$ cat config.mk
export PLATFORM = ihp-sg13g2
export DESIGN_NAME = serial_tx_arbiter
export DESIGN_NICKNAME = d
export VERILOG_FILES = /design/src/rtl/serial_tx_pkg.sv /design/src/rtl/rr_arbiter2.sv /design/src/rtl/serial_tx_arbiter.sv
export SDC_FILE = /design/constraint.sdc
export NUM_CORES = 1
export LEC_CHECK = 0
export ABC_CLOCK_PERIOD_IN_PS = 2300
export BUFFER_PORTS_ARGS = -buffer_cell sg13g2_buf_2
export CAP_MARGIN = 20
export CORE_ASPECT_RATIO = 1.2
export CORE_UTILIZATION = 46
export DETAILED_ROUTE_END_ITERATION = 8
export GPL_TIMING_DRIVEN = 0
export HOLD_SLACK_MARGIN = 0.08
export PLACE_DENSITY = 0.75
export SLEW_MARGIN = 20
export SYNTH_ARGS = -nofsm -noshare
export SYNTH_HDL_FRONTEND = slang
export SYNTH_SLANG_ARGS = --single-unit
$ cat constraint.sdc
create_clock -name sys_clk -period 2.3 [get_ports sys_clk]
set_input_delay 0.23 -clock sys_clk [delete_from_list [all_inputs] [get_ports sys_clk]]
set_output_delay 0.23 -clock sys_clk [all_outputs]
set_load 0.05 [all_outputs]
$ cat src/rtl/serial_tx_pkg.sv
// Shared definitions for the serial write buffer arbiter: state encoding,
// grant encodings and the buf_count width helper.
package serial_tx_pkg;

    typedef logic [2:0] state_t;

    localparam state_t ST_IDLE      = 3'd0;
    localparam state_t ST_START     = 3'd1;
    localparam state_t ST_WAIT_LOW  = 3'd2;
    localparam state_t ST_WAIT_HIGH = 3'd3;
    localparam state_t ST_DONE      = 3'd4;
    localparam state_t ST_GAP       = 3'd5;

    localparam logic [1:0] GNT_NONE = 2'b00;
    localparam logic [1:0] GNT_0    = 2'b01;
    localparam logic [1:0] GNT_1    = 2'b10;

    // Bits needed to hold any count from 0 up to and including buf_size.
    function automatic int unsigned count_w(input int unsigned buf_size);
        return $clog2(buf_size + 1);
    endfunction

endpackage

$ cat src/rtl/rr_arbiter2.sv
// Two-requester arbiter: round-robin on ties, or req0-first when the
// fixed_prio strap is set.
module rr_arbiter2
    import serial_tx_pkg::*;
(
    input  logic [1:0] req,
    input  logic       last_served,
    input  logic       fixed_prio,
    output logic [1:0] grant_c
);

    // last_served=1 means req1 won the previous grant, so req0 is next in line.
    always_comb begin
        grant_c = GNT_NONE;
        case (req)
            2'b01:   grant_c = GNT_0;
            2'b10:   grant_c = GNT_1;
            2'b11:   grant_c = (fixed_prio || last_served) ? GNT_0 : GNT_1;
            default: grant_c = GNT_NONE;
        endcase
    end

endmodule

$ cat src/rtl/serial_tx_arbiter.sv
// Arbitrates two requesters onto one serial write buffer and sequences each transfer.
// Define SERIAL_TX_ARB_FIXED_PRIO_EN for fixed req0 priority instead of round-robin.
module serial_tx_arbiter
    import serial_tx_pkg::*;
#(
    parameter  int unsigned BUF_SIZE   = 8,
    parameter  int unsigned GAP_CYCLES = 2,
    localparam int unsigned COUNT_W    = count_w(BUF_SIZE)
) (
    input  logic                sys_clk,
    input  logic                rst,
    input  logic                req0,
    input  logic                req1,
    input  logic [BUF_SIZE-1:0] data0,
    input  logic [BUF_SIZE-1:0] data1,
    input  logic [COUNT_W-1:0]  count0,
    input  logic [COUNT_W-1:0]  count1,
    input  logic                abort,
    output logic [1:0]          grant,
    output logic                ack0,
    output logic                ack1,
    output logic                err,
    output logic                busy,
    output logic                buf_start,
    output logic [BUF_SIZE-1:0] buf_data,
    output logic [COUNT_W-1:0]  buf_count,
    output logic                buf_abort,
    input  logic                buf_done
);

    localparam int unsigned GAP_W = (GAP_CYCLES > 1) ? $clog2(GAP_CYCLES) : 1;

`ifdef SERIAL_TX_ARB_FIXED_PRIO_EN
    localparam logic FIXED_PRIO = 1'b1;
`else
    localparam logic FIXED_PRIO = 1'b0;
`endif

    state_t              state_q, state_d;
    logic [1:0]          grant_q, grant_d;
    logic                last_q, last_d;
    logic [BUF_SIZE-1:0] buf_data_q, buf_data_d;
    logic [COUNT_W-1:0]  buf_count_q, buf_count_d;
    logic                buf_start_q, buf_start_d;
    logic                buf_abort_q, buf_abort_d;
    logic                ack0_q, ack0_d;
    logic                ack1_q, ack1_d;
    logic                err_q, err_d;
    logic                busy_q, busy_d;
    logic [GAP_W-1:0]    gap_cnt_q, gap_cnt_d;
    logic [1:0]          arb_grant_c;
    logic [COUNT_W-1:0]  cnt_sel_c;

    rr_arbiter2 u_arb (
        .req         ({req1, req0}),
        .last_served (last_q),
        .fixed_prio  (FIXED_PRIO),
        .grant_c     (arb_grant_c)
    );

    always_comb begin
        state_d     = state_q;
        grant_d     = grant_q;
        last_d      = last_q;
        buf_data_d  = buf_data_q;
        buf_count_d = buf_count_q;
        gap_cnt_d   = gap_cnt_q;
        buf_start_d = 1'b0;
        buf_abort_d = 1'b0;
        ack0_d      = 1'b0;
        ack1_d      = 1'b0;
        err_d       = 1'b0;
        cnt_sel_c   = arb_grant_c[1] ? count1 : count0;

        case (state_q)
            ST_IDLE: begin
                if (arb_grant_c != GNT_NONE) begin
                    grant_d     = arb_grant_c;
                    last_d      = arb_grant_c[1];
                    buf_data_d  = arb_grant_c[1] ? data1 : data0;
                    buf_count_d = (cnt_sel_c > COUNT_W'(BUF_SIZE)) ? COUNT_W'(BUF_SIZE) : cnt_sel_c;
                    state_d     = (cnt_sel_c == '0) ? ST_DONE : ST_START;
                end
            end
            ST_START: begin
                if (abort) begin
                    buf_abort_d = 1'b1;
                    state_d     = ST_DONE;
                end else begin
                    buf_start_d = 1'b1;
                    state_d     = ST_WAIT_LOW;
                end
            end
            ST_WAIT_LOW: begin
                if (abort) begin
                    buf_abort_d = 1'b1;
                    state_d     = ST_DONE;
                end else if (!buf_done) begin
                    state_d = ST_WAIT_HIGH;
                end
            end
            ST_WAIT_HIGH: begin
                if (abort) begin
                    buf_abort_d = 1'b1;
                    state_d     = ST_DONE;
                end else if (buf_done) begin
                    state_d = ST_DONE;
                end
            end
            ST_DONE: begin
                // DONE lasts one cycle, so buf_abort_q is high here only for an aborted transfer.
                ack0_d    = grant_q[0];
                ack1_d    = grant_q[1];
                err_d     = buf_abort_q;
                grant_d   = GNT_NONE;
                gap_cnt_d = '0;
                state_d   = (GAP_CYCLES == 0) ? ST_IDLE : ST_GAP;
            end
            ST_GAP: begin
                if (gap_cnt_q == GAP_W'(GAP_CYCLES - 1)) begin
                    state_d = ST_IDLE;
                end else begin
                    gap_cnt_d = gap_cnt_q + GAP_W'(1);
                end
            end
            default: state_d = ST_IDLE;
        endcase

        busy_d = (state_d != ST_IDLE);
    end

    always_ff @(posedge sys_clk or posedge rst) begin
        if (rst) begin
            state_q     <= ST_IDLE;
            grant_q     <= GNT_NONE;
            last_q      <= 1'b1;
            buf_data_q  <= '0;
            buf_count_q <= '0;
            buf_start_q <= 1'b0;
            buf_abort_q <= 1'b0;
            ack0_q      <= 1'b0;
            ack1_q      <= 1'b0;
            err_q       <= 1'b0;
            busy_q      <= 1'b0;
            gap_cnt_q   <= '0;
        end else begin
            state_q     <= state_d;
            grant_q     <= grant_d;
            last_q      <= last_d;
            buf_data_q  <= buf_data_d;
            buf_count_q <= buf_count_d;
            buf_start_q <= buf_start_d;
            buf_abort_q <= buf_abort_d;
            ack0_q      <= ack0_d;
            ack1_q      <= ack1_d;
            err_q       <= err_d;
            busy_q      <= busy_d;
            gap_cnt_q   <= gap_cnt_d;
        end
    end

    assign grant     = grant_q;
    assign ack0      = ack0_q;
    assign ack1      = ack1_q;
    assign err       = err_q;
    assign busy      = busy_q;
    assign buf_start = buf_start_q;
    assign buf_abort = buf_abort_q;
    assign buf_data  = buf_data_q;
    assign buf_count = buf_count_q;

endmodule

==> flow_metrics.tcl <==
set metrics [dict create \
    outcome "completed" \
    cts_sinks 25 \
    antenna_cells 0 \
    final_cells 177 \
    flow.area_growth_from_synthesis_pct 26.0 \
    hp-start "abort" \
    start_util_pct 49.5 \
    die_area_um2 11100 \
    antenna_found_initial 0 \
    synth_warnings 1 \
    drv_fanout 0 \
    synth_area_per_cell_um2 20.3 \
    drc 0 \
    min_period_ps 1450 \
    setup-violations-final 0 \
    gp_congestion 0.565 \
    first_pass_iters 4 \
    holdPathEnd "buf_start" \
    cts_resized 0 \
    fp-row-count 19 \
    place_inst 169 \
    crit_type "register to register" \
    maxCapViolCount 0 \
    route.metal4.wl_um 66 \
    slew-limit-headroom_pct 82.5 \
    postLayoutCoreUtil_pct 62.3 \
    grt_pass1_wl_um 7140 \
    numCtsBuffers 5 \
    wl_metal3_um 1920 \
    arrival_ps 1520 \
    netlist_top_cells_area "dfrbpq_1, mux2_1, o21ai_1, a21oi_1, a221oi_1" \
    period_share_pct 62.9 \
    wl_per_cell_um 26.1 \
    whs_path_depth 2 \
    dpl.hpwl_um 3820 \
    fin_tns_setup_ps 0 \
    synth_top_area_cell "dfrbpq_1" \
    rrSetupSlack_ps 850 \
    fmax_ghz 0.691 \
    skew_ps 2.51 \
    tightest_slew_ps 439 \
    p_per_area_nw_per_um2 650 \
    n_tap_cell 0 \
    ios 50 \
    synth_area_um2 2270 \
    r2r_end "buf_data[0]" \
    synth.most_common_cell "dfrbpq_1" \
    fill_cells 232 \
    core-area_um2 4580 \
    clk_latency_ps 190 \
    ys_types 28 \
    slew_violations 0 \
    worstRegToRegCells 8 \
    ys_ff_latch 25 \
    peakVddDrop_mv 2.53 \
    synth.top_cell.area_share_pct 54.0 \
    grt_overflow_total 0 \
    vias 1049 \
    grt_pass1_vias 1046 \
    r2r_start "state_q[1]" \
    p_leak_uw 0.127 \
    die_y_um 112 \
    htreeDepth 2 \
    drt_iter0_drc 89 \
    die_w_um 99.1 \
    final_net_count 206 \
    drtAntennaViolNets 0 \
    cts_setup_buffers 0 \
    drt-metal2-wl_um 2630 \
    synth-seq-area-share_pct 54.0 \
    vias_per_cell 5.93 \
    grt_max_degree 9 \
    grt_usage_pct 6.10 \
    routed_wl_um 4610 \
    hold_class "primary input to register" \
    cts_root_buffer "buf_4" \
    holdBufCountCts 0 \
    rsz0062_at_grt "false" \
    path_clk_slew_ps 50 \
    cp_max_fo 8 \
    yosys-top-cells-count "dfrbpq_1, mux2_1, o21ai_1" \
    clock_path_buffers 2 \
    layout-drive-gt1-share_pct 36.2 \
    cp-end-kind "register" \
    syn-num-nets 142 \
    startpoint_type "register" \
    synth_ff_type "dfrbpq_1" \
    cts_tree "built" \
    port_buffers 48 \
    syn_inst 112 \
    hold_viol_final 0 \
    worstPathRequired_ps 2380 \
]
cell type report:
cell class                      count  area (µm²)  share of cell area (%)
Sequential cell                    25        1220                    42.9
Multi-Input combinational cell     77         902                    31.6
Timing Repair Buffer               57         501                    17.5
Buffer                              5         107                    3.75
Clock buffer                        5        72.6                    2.54
Inverter                            5        34.5                    1.21
Clock inverter                      3        16.3                   0.571
where the power goes:
group	internal [µW]	switching, µW
Clock	84.3	95.9
Combinational	300	465
Sequential	851	60.3
Total	1240	622
layout by cell type (no fill, tap or decap):
cell and instances:
nand2_1 6, buf_2 49, and3_1 1, nand3_1 6
dfrbpq_1 25, buf_1 9, nor2_2 1, xor2_1 1
buf_16 1, or2_1 2, nor4_1 1, mux2_1 17
a21oi_1 7, nand2b_1 2, a21o_1 2, and2_1 3
nor2b_1 1, nand4_1 1, o21ai_1 11, inv_1 6
nor3_1 3, inv_4 1, nor2_1 5, nor2b_2 1
a221oi_1 4, inv_2 1, buf_8 1, buf_4 7
mux2_2 2
logic make-up (layout without fill, tap and decap cells):
kind of cell / count (synthesis) / after routing / share of synthesized area [%]
buffers and inverters: 10 / 75 / 6.24
AND/OR/NAND/NOR: 33 / 33 / 12.9
multiplexers: 19 / 19 / 15.4
XOR/XNOR: 1 / 1 / 0.640
flip-flops: 25 / 25 / 54.0
AO/OA/AOI/OAI: 24 / 24 / 10.9
critical path: stages (launching register included):
cell and delay, ps:
dfrbpq_1 180, buf_4 70, buf_1 130, nor3_1 120, o21ai_1 240, inv_4 80
buf_8 80, buf_1 210, mux2_1 220
stage by stage:
step                      power, µW  hold slack, ps  setup slack [ps]  area (µm²)
final                          1860             178               853        2860
after global routing           1950             157               766        2860
after CTS                      1870             170               842        2860
after detailed placement       1690             260               812        2770
after global placement         1660             257              1130        2700
after floorplan                1470             263              1310        2270
how the worst max path moves through the flow:
stage / startpoint / end / slack, ps / cells past startpoint
global route: state_q[1] / buf_data[0] / 770 / 8
detailed placement: req1 / buf_data[0] / 810 / 7
floorplan: req1 / buf_count[0] / 1310 / 5
global placement: req0 / state_q[2] / 1130 / 6
finish: state_q[1] / buf_data[0] / 850 / 8
CTS: state_q[1] / buf_data[0] / 840 / 8
routing by layer:
| layer | part of all wire, % | track usage, % | up-vias |
|---|---|---|---|
| Metal1 | - | - | 550 |
| Metal3 | 42 | 8.54 | 22 |
| Metal5 | 0 | 0 | - |
| Metal4 | 1.4 | 0 | 0 |
| Metal2 | 57 | 16.8 | 477 |
sequential cells by signal, summed over array words and instances, names as in the netlist:
| register | count |
|---|---|
| buf_data | 8 |
| buf_count | 4 |
| state_q | 3 |
| grant | 2 |
| ack0 | 1 |
| ack1 | 1 |
| buf_abort | 1 |
| buf_start | 1 |
| busy | 1 |
| err | 1 |
| gap_cnt_q | 1 |
| last_q | 1 |
No activity file was read; power rests on OpenSTA's default activity.
